File: src/rtl/vend_pkg.sv
// Shared definitions for the vending controller front stage and change-return stage.
package vend_pkg;

    // Controller states of the coin accumulator.
    typedef enum logic [2:0] {
        ST_IDLE     = 3'd0,
        ST_COLLECT  = 3'd1,
        ST_VEND     = 3'd2,
        ST_COOLDOWN = 3'd3,
        ST_REFUND   = 3'd4
    } acc_state_e;

    // Default item cost in rubles; PRICE+4 must stay within 4 bits.
    localparam logic [3:0] PRICE_DEFAULT = 4'd5;

    // Coin denominations.
    localparam logic [3:0] COIN_1_VAL = 4'd1;
    localparam logic [3:0] COIN_2_VAL = 4'd2;
    localparam logic [3:0] COIN_5_VAL = 4'd5;

    // Change amounts the downstream change-return stage can pay out.
    localparam logic [3:0] CHANGE_0 = 4'd0;
    localparam logic [3:0] CHANGE_1 = 4'd1;
    localparam logic [3:0] CHANGE_2 = 4'd2;
    localparam logic [3:0] CHANGE_4 = 4'd4;

    // True when the change-return stage can pay out change amount n.
    function automatic logic change_supported(input logic [3:0] n);
        return (n == CHANGE_0) || (n == CHANGE_1) ||
               (n == CHANGE_2) || (n == CHANGE_4);
    endfunction

endpackage

File: src/rtl/coin_value_decode.sv
// Turns the three coin pulse lines into a ruble value and a multi-hot flag.
module coin_value_decode
    import vend_pkg::*;
(
    input  logic       coin_1,
    input  logic       coin_2,
    input  logic       coin_5,
    output logic [3:0] value_o,
    output logic       illegal_o
);

    // Decode a one-hot coin pulse; any multi-hot combination yields value 0 and illegal.
    always_comb begin
        illegal_o = (coin_1 & coin_2) | (coin_1 & coin_5) | (coin_2 & coin_5);
        if (illegal_o) begin
            value_o = 4'd0;
        end else if (coin_1) begin
            value_o = COIN_1_VAL;
        end else if (coin_2) begin
            value_o = COIN_2_VAL;
        end else if (coin_5) begin
            value_o = COIN_5_VAL;
        end else begin
            value_o = 4'd0;
        end
    end

endmodule

File: src/rtl/coin_accumulator.sv
// Coin accumulator: collects coins into credit, hands a full payment to the
// change-return stage for one cycle, and handles cancel/refund and coin rejects.
module coin_accumulator
    import vend_pkg::*;
#(
    parameter logic [3:0] PRICE = PRICE_DEFAULT
) (
    input  logic       CLK,
    input  logic       reset,
    input  logic       coin_1,
    input  logic       coin_2,
    input  logic       coin_5,
    input  logic       cancel,
    output logic [3:0] summ,
    output logic       dispense,
    output logic       coin_reject,
    output logic       refund,
    output logic [3:0] refund_amount,
    output logic [3:0] credit
);

    acc_state_e state_q, state_d;
    logic [3:0] credit_q, credit_d;
    logic       reject_q, reject_d;

    logic [3:0] value_s;
    logic       illegal_s;
    logic       any_coin_s;
    logic [3:0] total_s;
    logic [3:0] change_s;

    coin_value_decode u_decode (
        .coin_1    (coin_1),
        .coin_2    (coin_2),
        .coin_5    (coin_5),
        .value_o   (value_s),
        .illegal_o (illegal_s)
    );

    // Credit candidate and change it would produce; credit < PRICE here so no wrap.
    always_comb begin
        any_coin_s = coin_1 | coin_2 | coin_5;
        total_s    = credit_q + value_s;
        change_s   = total_s - PRICE;
    end

    // State, credit and reject pulse registers with synchronous reset.
    always_ff @(posedge CLK) begin
        if (reset) begin
            state_q  <= ST_IDLE;
            credit_q <= 4'd0;
            reject_q <= 1'b0;
        end else begin
            state_q  <= state_d;
            credit_q <= credit_d;
            reject_q <= reject_d;
        end
    end

    // Next-state, next-credit and reject decision for the current cycle.
    always_comb begin
        state_d  = state_q;
        credit_d = credit_q;
        reject_d = 1'b0;
        case (state_q)
            ST_IDLE, ST_COLLECT: begin
                if (cancel && (state_q == ST_COLLECT)) begin
                    // Cancel wins over any coin arriving with it.
                    state_d  = ST_REFUND;
                    reject_d = any_coin_s;
                end else if (any_coin_s) begin
                    if (illegal_s) begin
                        reject_d = 1'b1;
                    end else if (total_s < PRICE) begin
                        credit_d = total_s;
                        state_d  = ST_COLLECT;
                    end else if (change_supported(change_s)) begin
                        credit_d = total_s;
                        state_d  = ST_VEND;
                    end else begin
                        // Change of 3 cannot be paid downstream; bounce the coin.
                        reject_d = 1'b1;
                    end
                end else begin
                    state_d = state_q;
                end
            end
            ST_VEND: begin
                state_d  = ST_COOLDOWN;
                credit_d = 4'd0;
                reject_d = any_coin_s;
            end
            ST_COOLDOWN: begin
                state_d  = ST_IDLE;
                reject_d = any_coin_s;
            end
            ST_REFUND: begin
                state_d  = ST_IDLE;
                credit_d = 4'd0;
                reject_d = any_coin_s;
            end
            default: begin
                state_d  = ST_IDLE;
                credit_d = 4'd0;
                reject_d = 1'b0;
            end
        endcase
    end

    // Moore outputs decoded from the registered state and credit.
    always_comb begin
        summ          = 4'd0;
        dispense      = 1'b0;
        refund        = 1'b0;
        refund_amount = 4'd0;
        case (state_q)
            ST_VEND: begin
                summ     = credit_q;
                dispense = 1'b1;
            end
            ST_REFUND: begin
                refund        = 1'b1;
                refund_amount = credit_q;
            end
            default: begin
                summ     = 4'd0;
                dispense = 1'b0;
            end
        endcase
        coin_reject = reject_q;
        credit      = credit_q;
    end

endmodule

File: config.mk
export PLATFORM = asap7
export DESIGN_NAME = coin_accumulator
export DESIGN_NICKNAME = d
export VERILOG_FILES = /design/src/rtl/vend_pkg.sv /design/src/rtl/coin_value_decode.sv /design/src/rtl/coin_accumulator.sv
export SDC_FILE = /design/constraint.sdc
export NUM_CORES = 1
export LEC_CHECK = 0
export BUFFER_PORTS_ARGS = -buffer_cell BUFx2_ASAP7_75t_R
export CAP_MARGIN = 20
export CORE_UTILIZATION = 58
export CORNER = TC
export DETAILED_ROUTE_END_ITERATION = 16
export GPL_ROUTABILITY_DRIVEN = 0
export PLACE_DENSITY = 0.85
export SLEW_MARGIN = 5
export SYNTH_ARGS = -nofsm -noshare
export SYNTH_HDL_FRONTEND = slang
export SYNTH_SLANG_ARGS = --single-unit
File: constraint.sdc
# times in ps, capacitances in fF
create_clock -name CLK -period 735 [get_ports CLK]
set_input_delay 147 -clock CLK [delete_from_list [all_inputs] [get_ports CLK]]
set_output_delay 147 -clock CLK [all_outputs]
set_load 2 [all_outputs]
==> results of run 1 <==
## stage by stage
stage | total power [mW] | cell area (µm²) | instances | worst slack (ps) | hold slack, ps
finish | 0.0423 | 13.6 | 150 | 319 | 82.3
global route | 0.0440 | 13.6 | 150 | 313 | 85.8
detailed placement | 0.0346 | 13.4 | 147 | 282 | 82.1
floorplan | 0.0331 | 11.9 | 103 | 305 | 75.7
CTS | 0.0424 | 13.6 | 150 | 320 | 82.3
global placement | 0.0344 | 13.4 | 147 | 286 | 80.2
## cell usage after synthesis
cell       n
OAI21x1    4
OA211x2    1
AND5x1     1
AO31x2     1
AND3x2     1
BUFx4f     1
OR4x1      1
AO221x1    1
OAI22x1    3
AND2x2     7
OA21x2     6
AOI21x1    4
FAx1       1
XNOR2x2    1
OR2x2      4
AO21x1     3
AOI211x1   1
NOR2x1     8
DFFHQNx1   8
OA22x2     1
INVx1     10
NAND2x1    2
OR3x1      6
AND4x1     5
MAJx2      1
BUFx2      4
AO21x2     2
AND3x1     5
XNOR2x1    1
AND2x4     1
XOR2x2     1
XOR2x1     1
INVx2      2
INVx3      1
BUFx6f     3
## worst register-to-register path, stage delays in order, from the launching register on
cell      delay, ps
DFFHQNx1         77
INVx2            24
AND3x1           32
FAx1             21
XOR2x2           36
OR4x1            34
AND3x2           23
AO21x2           36
AO21x1           28
OA211x2          37
## power by group through the flow
stage                     registers (mW)  clock network, mW  logic (mW)
after floorplan                   0.0167                  0      0.0164
after global placement            0.0174                  0      0.0170
after detailed placement          0.0174                  0      0.0172
after CTS                         0.0170            0.00811      0.0172
after global routing              0.0171            0.00877      0.0181
final                             0.0170            0.00805      0.0172
## metal layers
layer,vias up,track usage [%],share of wire (%)
M7,-,0,0
M6,0,0,0
M5,0,3.28,4.1
M4,13,1.90,9.1
M3,57,12.8,49
M2,446,12.9,37
M1,378,-,-
## worst paths after layout
check / start / to / slack (ps) / depth (start not counted)
setup / recovery: coin_5 / state_q[1]$_SDFFE_PP0P_ / 319 / 10
hold / removal: state_q[0]$_SDFFE_PP0P_ / state_q[2]$_SDFFE_PP0P_ / 82 / 2
setup reg to reg: credit[0]$_SDFFE_PP0P_ / state_q[1]$_SDFFE_PP0P_ / 381 / 9
hold reg to reg: state_q[0]$_SDFFE_PP0P_ / state_q[2]$_SDFFE_PP0P_ / 82 / 2
## cell type report
| class | count | share of cell area (%) |
|---|---|---|
| Clock buffer | 3 | 1.61 |
| Timing Repair Buffer | 20 | 10.7 |
| Multi-Input combinational cell | 74 | 59.1 |
| Tap cell | 32 | 6.85 |
| Inverter | 13 | 4.60 |
| Sequential cell | 8 | 17.1 |
## cell usage in the layout (no fill, tap or decap)
master / n
AOI211x1: 1
OR3x1: 6
AO21x2: 2
AND5x1: 1
OAI21x1: 4
AO221x1: 1
OR4x1: 1
MAJx2: 1
INVx1: 10
AO21x1: 3
OA211x2: 1
NOR2x1: 8
XNOR2x2: 1
XOR2x1: 1
INVx3: 1
INVx2: 2
AO31x2: 1
XOR2x2: 1
AND3x1: 5
OAI22x1: 3
AND4x1: 5
FAx1: 1
NAND2x1: 2
BUFx2: 23
OA21x2: 6
AOI21x1: 4
DFFHQNx1: 8
XNOR2x1: 1
AND2x4: 1
OA22x2: 1
OR2x2: 4
AND2x2: 7
AND3x2: 1
## sequential cells by signal (all words and copies together) (netlist names)
name	count
state_q	3
credit	4
coin_reject	1
## kinds of logic (layout without fill, tap and decap cells)
kind of cell,after synthesis,after routing,synth area share (%)
fa+ha+maj,2,2,2.83
compound gates,27,27,27.6
simple gates,41,41,31.9
buf+inv,21,36,12.4
flops,8,8,19.7
xor+xnor,4,4,5.66
==> flow_metrics.env, run 1 <==
export IMPL_status="complete, no violations"
export IMPL_grt_pass1_wl_um=352
export IMPL_p_sw_mw=0.0155
export IMPL_sw_frac_of_total_pct=36.5
export IMPL_synth_top_cell_area_share_pct=19.7
export IMPL_cp_slowest_cell="OA211x2"
export IMPL_seq_area_um2=2.33
export IMPL_maxCapViolations=0
export IMPL_cp_max_fo=6
export IMPL_seqPwrFrac_pct=40.3
export IMPL_grt_max_degree=9
export IMPL_via_per_inst=5.96
export IMPL_overflow=0
export IMPL_ios=21
export IMPL_num_vias=894
export IMPL_hold_viol=0
export IMPL_dieArea_um2=42.5
export IMPL_clkSinkCount=8
export IMPL_ys_seq_area_share_pct=19.7
export IMPL_pwr_share_comb_pct=40.7
export IMPL_start_util_pct=61.2
export IMPL_clk_latency_ps=36
export IMPL_drt_drc_violations_left=0
export IMPL_synth_area_leaders="DFFHQNx1, NOR2x1, AND2x2, OA21x2, OR3x1"
export IMPL_fin_crit_sh_pct=56.7
export IMPL_finalClockSkew_ps=1.63
export IMPL_wl_m4_um=18
export IMPL_slew_headroom_pct=74.7
export IMPL_startpoint_type="input pin"
export IMPL_rows=16
export IMPL_slew_violations=0
export IMPL_path_buf_inv=1
export IMPL_cts_resized=0
export IMPL_port_buffers=20
export IMPL_drive_above_1_share_pct=44.9
export IMPL_hold_path_class="reg -> reg"
export IMPL_chipHeight_um=6.52
export IMPL_max_stage_delay_ps=37
export IMPL_dp_hpwl_um=174
export IMPL_end_kind="register"
export IMPL_syn_inst=103
export IMPL_wl_m3_um=97
export IMPL_critPathKind="in -> reg"
export IMPL_cts_root_buffer="BUFx2"
export IMPL_grt_use_total_pct=6.32
export IMPL_nets=127
export IMPL_power_internal_mw=0.0268
export IMPL_worst_ep_arrival_time_ps=447
export IMPL_area_growth_pct=14.9
export IMPL_fmax_mhz=2400
export IMPL_ys_warn_count=1
export IMPL_grt_pass1_vias=892
export IMPL_core_area_um2=19.4
export IMPL_drtPass1Iterations=2
export IMPL_synth_seq_cells=8
export IMPL_multi_input_area_um2=8.05
export IMPL_synthDistinctLibCells=35
export IMPL_cts_tree="done"
export IMPL_vdd_drop_max_mv=1.22
export IMPL_htree_num_levels=1
export IMPL_postCtsSetupRepairBufs=0
export IMPL_die_w_um=6.52
export IMPL_avgRoutedWirePerCell_um=1.31
export IMPL_worst_pin_slew_ps=80.8
export IMPL_drt_iter0_markers=27
export IMPL_synth_nets=110
export IMPL_fin_util_pct=70.3
export IMPL_synth_area_leader_cell="DFFHQNx1"
export IMPL_cp_top_family="compound AO/OA/AOI/OAI gates"
export IMPL_required_ps=766
export IMPL_fillCellCount=127
export IMPL_power_density_nw_per_um2=3110
export IMPL_synth_avg_cell_area_um2=0.115
export IMPL_pwr_share_clk_pct=19.0
export IMPL_wirelength_um=197
export IMPL_diodes=0
export IMPL_ctsLongestPathBuffers=2
export IMPL_rsz0062_at_grt="no"
export IMPL_finalSetupViolCount=0
export IMPL_fin_tns_setup_ps=0
export IMPL_clk_pin_slew_worst_paths_ps=14
export IMPL_netlist_area_um2=11.9
export IMPL_cts_hold_buffers=0
export IMPL_cellLeakagePower_nw=12.8
export IMPL_fin_crit_ps=416
export IMPL_path_cells="BUFx2, XOR2x1, AND3x1, FAx1, XOR2x2, OR4x1, AND3x2, AO21x2, AO21x1, OA211x2"
export IMPL_wl_m2_um=72
export IMPL_antenna_left=0
export IMPL_cts_buffers=3
No activity file was read; power rests on OpenSTA's default activity.
==> inputs of run 2 (changes only) <==
--- a/config.mk
+++ b/config.mk
@@ -7,11 +7,11 @@
 export LEC_CHECK = 0
 export BUFFER_PORTS_ARGS = -buffer_cell BUFx2_ASAP7_75t_R
 export CAP_MARGIN = 20
-export CORE_UTILIZATION = 58
+export CORE_UTILIZATION = 54
 export CORNER = TC
 export DETAILED_ROUTE_END_ITERATION = 16
 export GPL_ROUTABILITY_DRIVEN = 0
-export PLACE_DENSITY = 0.85
+export PLACE_DENSITY = 0.8
 export SLEW_MARGIN = 5
 export SYNTH_ARGS = -nofsm -noshare
 export SYNTH_HDL_FRONTEND = slang
==> constraint.sdc (replaced) <==
# times in ps, capacitances in fF
create_clock -name CLK -period 420 [get_ports CLK]
set_input_delay 84 -clock CLK [delete_from_list [all_inputs] [get_ports CLK]]
set_output_delay 84 -clock CLK [all_outputs]
set_load 2 [all_outputs]
==> run 2 against run 1 <==
Effect of this change:
- utilization shrank 5.8 points
- register-to-register slack lost 320 ps
- critical path type is now reg -> reg
- sequential power grew 72%
- critical path depth shrank 1
- clock skew grew 0.66 ps
==> flow_metrics.env, run 2 (synthesis gave the netlist of run 1 again) <==
export IMPL_min_from="cancel"
export IMPL_grt_pass1_vias=921
export IMPL_num_vias=923
export IMPL_hold_path_class="in -> reg"
export IMPL_finalClockSkew_ps=2.29
export IMPL_reg2reg_slack_ps=65
export IMPL_final_common_cell="BUFx2"
export IMPL_grt_pass1_wl_um=373
export IMPL_drt_iter0_markers=31
export IMPL_nets=128
export IMPL_endpoint="state_q[1]$_SDFFE_PP0P_"
export IMPL_wl_m2_um=73
export IMPL_rows=17
export IMPL_rsz0062_at_grt="no"
export IMPL_drtPass1Iterations=2
export IMPL_via_per_inst=6.03
export IMPL_power_density_nw_per_um2=5440
export IMPL_postCtsSetupRepairBufs=0
export IMPL_core_area_um2=21.3
export IMPL_maxCapViolations=0
export IMPL_ff2ff_path_depth=9
export IMPL_vdd_drop_max_mv=2.74
export IMPL_finalSetupViolCount=0
export IMPL_fmax_mhz=2820
export IMPL_final_cell_mix="BUFx2, INVx1, NOR2x1, DFFHQNx1, AND2x2"
export IMPL_grt_max_degree=9
export IMPL_cp_startpoint="credit[0]$_SDFFE_PP0P_"
export IMPL_htree_num_levels=1
export IMPL_port_buffers=20
export IMPL_startpoint_type="register"
export IMPL_ctsLongestPathBuffers=2
export IMPL_cts_hold_buffers=0
export IMPL_slew_headroom_pct=75.7
export IMPL_regToRegEndpoint="state_q[1]$_SDFFE_PP0P_"
export IMPL_clk_pin_slew_worst_paths_ps=15
export IMPL_die_w_um=6.69
export IMPL_worst_ep_arrival_time_ps=386
export IMPL_critPathKind="reg -> reg"
export IMPL_area_growth_pct=16.1
export IMPL_ios=21
export IMPL_cts_resized=0
export IMPL_preCtsSetupSlack_ps=29.5
export IMPL_rr_startpoint="credit[0]$_SDFFE_PP0P_"
export IMPL_grt_use_total_pct=6.61
export IMPL_diodes=0
export IMPL_clk_latency_ps=38
export IMPL_clkSinkCount=8
export IMPL_fin_crit_ps=355
export IMPL_wl_m4_um=25
export IMPL_drt_drc_violations_left=0
export IMPL_slew_violations=0
export IMPL_chipHeight_um=6.69
export IMPL_cellLeakagePower_nw=13.0
export IMPL_dp_hpwl_um=187
export IMPL_dieArea_um2=44.7
export IMPL_overflow=0
export IMPL_hold_viol=0
export IMPL_avgRoutedWirePerCell_um=1.41
export IMPL_cts_root_buffer="BUFx2"
export IMPL_fin_cells=153
export IMPL_start_util_pct=55.6
export IMPL_cts_tree="done"
export IMPL_worst_slack_ps=65.3
export IMPL_status="complete, no violations"
export IMPL_wirelength_um=216
export IMPL_cp_max_fo=6
export IMPL_wl_m3_um=107
export IMPL_worst_pin_slew_ps=77.7
export IMPL_antenna_left=0
export IMPL_required_ps=452
export IMPL_end_kind="register"
export IMPL_drive_above_1_share_pct=45.4
export IMPL_largest_reg_flops=4
export IMPL_place_inst=150
export IMPL_fin_tns_setup_ps=0
export IMPL_cts_buffers=3
export IMPL_fin_crit_sh_pct=84.5
run 2: cell count changes in the layout (fill, tap and decap cells not counted):
cell	change
BUFx3	+1
run 2: how the worst min path moves through the flow:
stage | end | slack [ps] | cells after the start
global route | state_q[2]$_SDFFE_PP0P_ | 67 | 2
CTS | state_q[2]$_SDFFE_PP0P_ | 68 | 2
finish | state_q[2]$_SDFFE_PP0P_ | 68 | 2
global placement | state_q[2]$_SDFFE_PP0P_ | 82 | 2
detailed placement | state_q[2]$_SDFFE_PP0P_ | 82 | 2
floorplan | state_q[2]$_SDFFE_PP0P_ | 76 | 2
run 2: cell type report:
class | count | area [µm²]
Clock buffer | 3 | 0.219
Tap cell | 34 | 0.991
Inverter | 13 | 0.627
Multi-Input combinational cell | 74 | 8.05
Timing Repair Buffer | 21 | 1.55
Sequential cell | 8 | 2.33
Fill cell | 141 | 7.55
run 2: worst max-delay path: stages (launching register included):
cell      delay (ps)
DFFHQNx1          78
INVx2             23
AND3x1            32
FAx1              21
XOR2x2            36
OR4x1             34
AND3x2            23
AO21x2            35
AO21x1            28
OA211x2           37
run 2: metrics by stage:
stage	util (%)	area, µm²	power [mW]	hold WS, ps
2_1_floorplan	-	11.9	0.0579	75.7
3_3_place_gp	63.5	13.5	0.0606	81.7
3_5_place_dp	63.5	13.5	0.0610	82.0
4_1_cts	64.6	13.8	0.0750	67.5
5_1_grt	64.6	13.8	0.0774	67.2
6_report	64.6	13.8	0.0749	67.9
run 2: where the power goes:
group / switching [mW] / total, mW / internal (mW) / leakage [nW]
Sequential: 0.00304 / 0.0293 / 0.0263 / 1.78
Combinational: 0.0174 / 0.0310 / 0.0136 / 11.0
Clock: 0.00728 / 0.0146 / 0.00729 / 0.205
Total: 0.0277 / 0.0749 / 0.0472 / 13.0
run 2: metal layers:
metal	vias up	share of wire, %	global-route usage (%)
M5	0	4.6	3.58
M3	62	50	13.7
M2	471	34	12.9
M6	0	0	0
M4	11	12	1.94
M1	379	-	-
M7	-	0	0
==> inputs of run 3 (changes only) <==
--- a/config.mk
+++ b/config.mk
@@ -7,11 +7,11 @@
 export LEC_CHECK = 0
 export BUFFER_PORTS_ARGS = -buffer_cell BUFx2_ASAP7_75t_R
 export CAP_MARGIN = 20
-export CORE_UTILIZATION = 54
+export CORE_UTILIZATION = 49
 export CORNER = TC
 export DETAILED_ROUTE_END_ITERATION = 16
 export GPL_ROUTABILITY_DRIVEN = 0
-export PLACE_DENSITY = 0.8
+export PLACE_DENSITY = 0.77
 export SLEW_MARGIN = 5
 export SYNTH_ARGS = -nofsm -noshare
 export SYNTH_HDL_FRONTEND = slang
==> constraint.sdc (replaced) <==
# times in ps, capacitances in fF
create_clock -name CLK -period 300 [get_ports CLK]
set_input_delay 60 -clock CLK [delete_from_list [all_inputs] [get_ports CLK]]
set_output_delay 60 -clock CLK [all_outputs]
set_load 2 [all_outputs]
==> run 3 against run 2 <==
Effect of this change:
- the flow now finishes with violations (negative setup slack)
- non-clock buffer count increased by 17
- wire length increased by 5.6%
- utilization increased by 4.3 points
- critical path depth increased by 1
- combinational power increased by 68%
- critical endpoint unchanged
- worst hold slack got worse by 23 ps
- cell count increased by 11%
- clock skew decreased by 0.62 ps
- largest power group unchanged
- register-to-register slack got worse by 87 ps
==> flow_metrics.env, run 3 (synthesis gave the netlist of run 1 again) <==
export IMPL_critPathKind="in -> reg"
export IMPL_cp_slowest_cell="OA211x2"
export IMPL_status="finished, violations left"
export IMPL_vdd_drop_max_mv=3.85
export IMPL_diodes=0
export IMPL_fin_util_pct=68.9
export IMPL_antenna_left=0
export IMPL_sw_frac_of_total_pct=35.9
export IMPL_drt_drc_violations_left=0
export IMPL_rsz0062_at_grt="yes"
export IMPL_startpoint_type="input pin"
export IMPL_grt_use_total_pct=6.20
export IMPL_rows=17
export IMPL_slew_headroom_pct=80.3
export IMPL_via_per_inst=5.87
export IMPL_nets=145
export IMPL_cellLeakagePower_nw=15.8
export IMPL_cts_hold_buffers=0
export IMPL_failed_checks="negative setup slack"
export IMPL_fmax_mhz=3080
export IMPL_clk_pin_slew_worst_paths_ps=15
export IMPL_clkSinkCount=8
export IMPL_num_vias=998
export IMPL_cts_root_buffer="BUFx2"
export IMPL_power_internal_mw=0.0719
export IMPL_largest_reg_flops=4
export IMPL_pwr_share_clk_pct=17.9
export IMPL_path_cells="BUFx2, XOR2x1, AND3x4, FAx1, XOR2x2, OR4x1, AND3x2, AO21x2, AO21x1, OA211x2"
export IMPL_dp_hpwl_um=200
export IMPL_avgRoutedWirePerCell_um=1.34
export IMPL_area_growth_pct=29.6
export IMPL_overflow=0
export IMPL_required_ps=331
export IMPL_p_sw_mw=0.0403
export IMPL_wirelength_um=228
export IMPL_placed_area_um2=14.9
export IMPL_slew_violations=0
export IMPL_grt_pass1_vias=939
export IMPL_final_cell_mix="BUFx2, BUFx3, INVx1, NOR2x1, DFFHQNx1"
export IMPL_ctsLongestPathBuffers=2
export IMPL_drtPass1Iterations=2
export IMPL_grt_pass1_wl_um=393
export IMPL_fin_crit_ps=325
export IMPL_drive_above_1_share_pct=52.9
export IMPL_chipHeight_um=6.92
export IMPL_maxCapViolations=0
export IMPL_finalSetupViolCount=5
export IMPL_final_common_cell="BUFx2"
export IMPL_worst_pin_slew_ps=63.1
export IMPL_seqPwrFrac_pct=35.7
export IMPL_dieArea_um2=47.9
export IMPL_fin_crit_sh_pct=108
export IMPL_finalClockSkew_ps=1.66
export IMPL_port_buffers=20
export IMPL_clk_latency_ps=37
export IMPL_hold_viol=0
export IMPL_pwr_share_comb_pct=46.3
export IMPL_cts_tree="done"
export IMPL_p_total_mw=0.112
export IMPL_max_stage_delay_ps=37
export IMPL_worst_slack_ps=-25.1
export IMPL_die_w_um=6.92
export IMPL_cp_max_fo=6
export IMPL_core_area_um2=22.3
export IMPL_start_util_pct=53.1
export IMPL_htree_num_levels=1
export IMPL_power_density_nw_per_um2=7310
export IMPL_end_kind="register"
export IMPL_worst_ep_arrival_time_ps=356
export IMPL_drt_iter0_markers=45
export IMPL_ios=21
export IMPL_fin_area_um2=15.4
export IMPL_hold_path_class="in -> reg"
export IMPL_cts_buffers=3
export IMPL_grt_max_degree=9
## run 3: changes by cell type in the layout (fill, tap and decap cells not counted), sizes merged
cell  delta
BUF     +17
## run 3: power by group through the flow
stage | combinational (mW) | sequential (mW) | clock, mW
floorplan | 0.0402 | 0.0408 | 0
global placement | 0.0495 | 0.0413 | 0
detailed placement | 0.0501 | 0.0413 | 0
CTS | 0.0520 | 0.0401 | 0.0203
global route | 0.0544 | 0.0403 | 0.0212
finish | 0.0520 | 0.0401 | 0.0201
## run 3: repair_timing
action / CTS / global route
pin swaps: 2 / 2
setup buffers: 2 / 0
gates resized for setup: 1 / 0
setup endpoints to repair: 6 / 6
## run 3: worst paths after layout
kind                           start                      end  slack (ps)  cells after the start
max                           coin_5  state_q[1]$_SDFFE_PP0P_         -25                     10
min                           cancel  state_q[2]$_SDFFE_PP0P_          45                      2
max reg2reg   credit[0]$_SDFFE_PP0P_  state_q[1]$_SDFFE_PP0P_         -22                      9
min reg2reg  state_q[0]$_SDFFE_PP0P_  state_q[2]$_SDFFE_PP0P_          84                      2
## run 3: area by class of cell
| class | instances | area (µm²) |
|---|---|---|
| Inverter | 13 | 0.627 |
| Sequential cell | 8 | 2.33 |
| Tap cell | 34 | 0.991 |
| Timing Repair Buffer | 38 | 3.03 |
| Fill cell | 134 | 6.94 |
| Multi-Input combinational cell | 74 | 8.16 |
| Clock buffer | 3 | 0.219 |
## run 3: layer usage
layer,GRT usage [%],routed length (µm),vias to the layer above
M4,1.03,13,10
M7,0,0,-
M6,0,0,0
M5,3.50,10,0
M2,12.9,89,528
M1,-,-,413
M3,12.7,114,47
## run 3: worst max-delay path, delay by kind of cell
kind                     cells  cell delay (ps)
adder cells (fa/ha/maj)      1               23
AND/OR/NAND/NOR              3               87
buffers and inverters        1               20
AO/OA/AOI/OAI                3              101
XOR/XNOR                     2               62
## run 3: metrics by stage
stage	TNS [ps]	worst slack (ps)	hold WS, ps	cells
floorplan	-222	-43.3	62.8	103
global placement	-293	-49.9	79.3	165
detailed placement	-340	-57.7	83.3	165
CTS	-98.5	-23.7	45.2	170
global route	-126	-29.6	45.2	170
finish	-96.6	-25.1	45.2	170
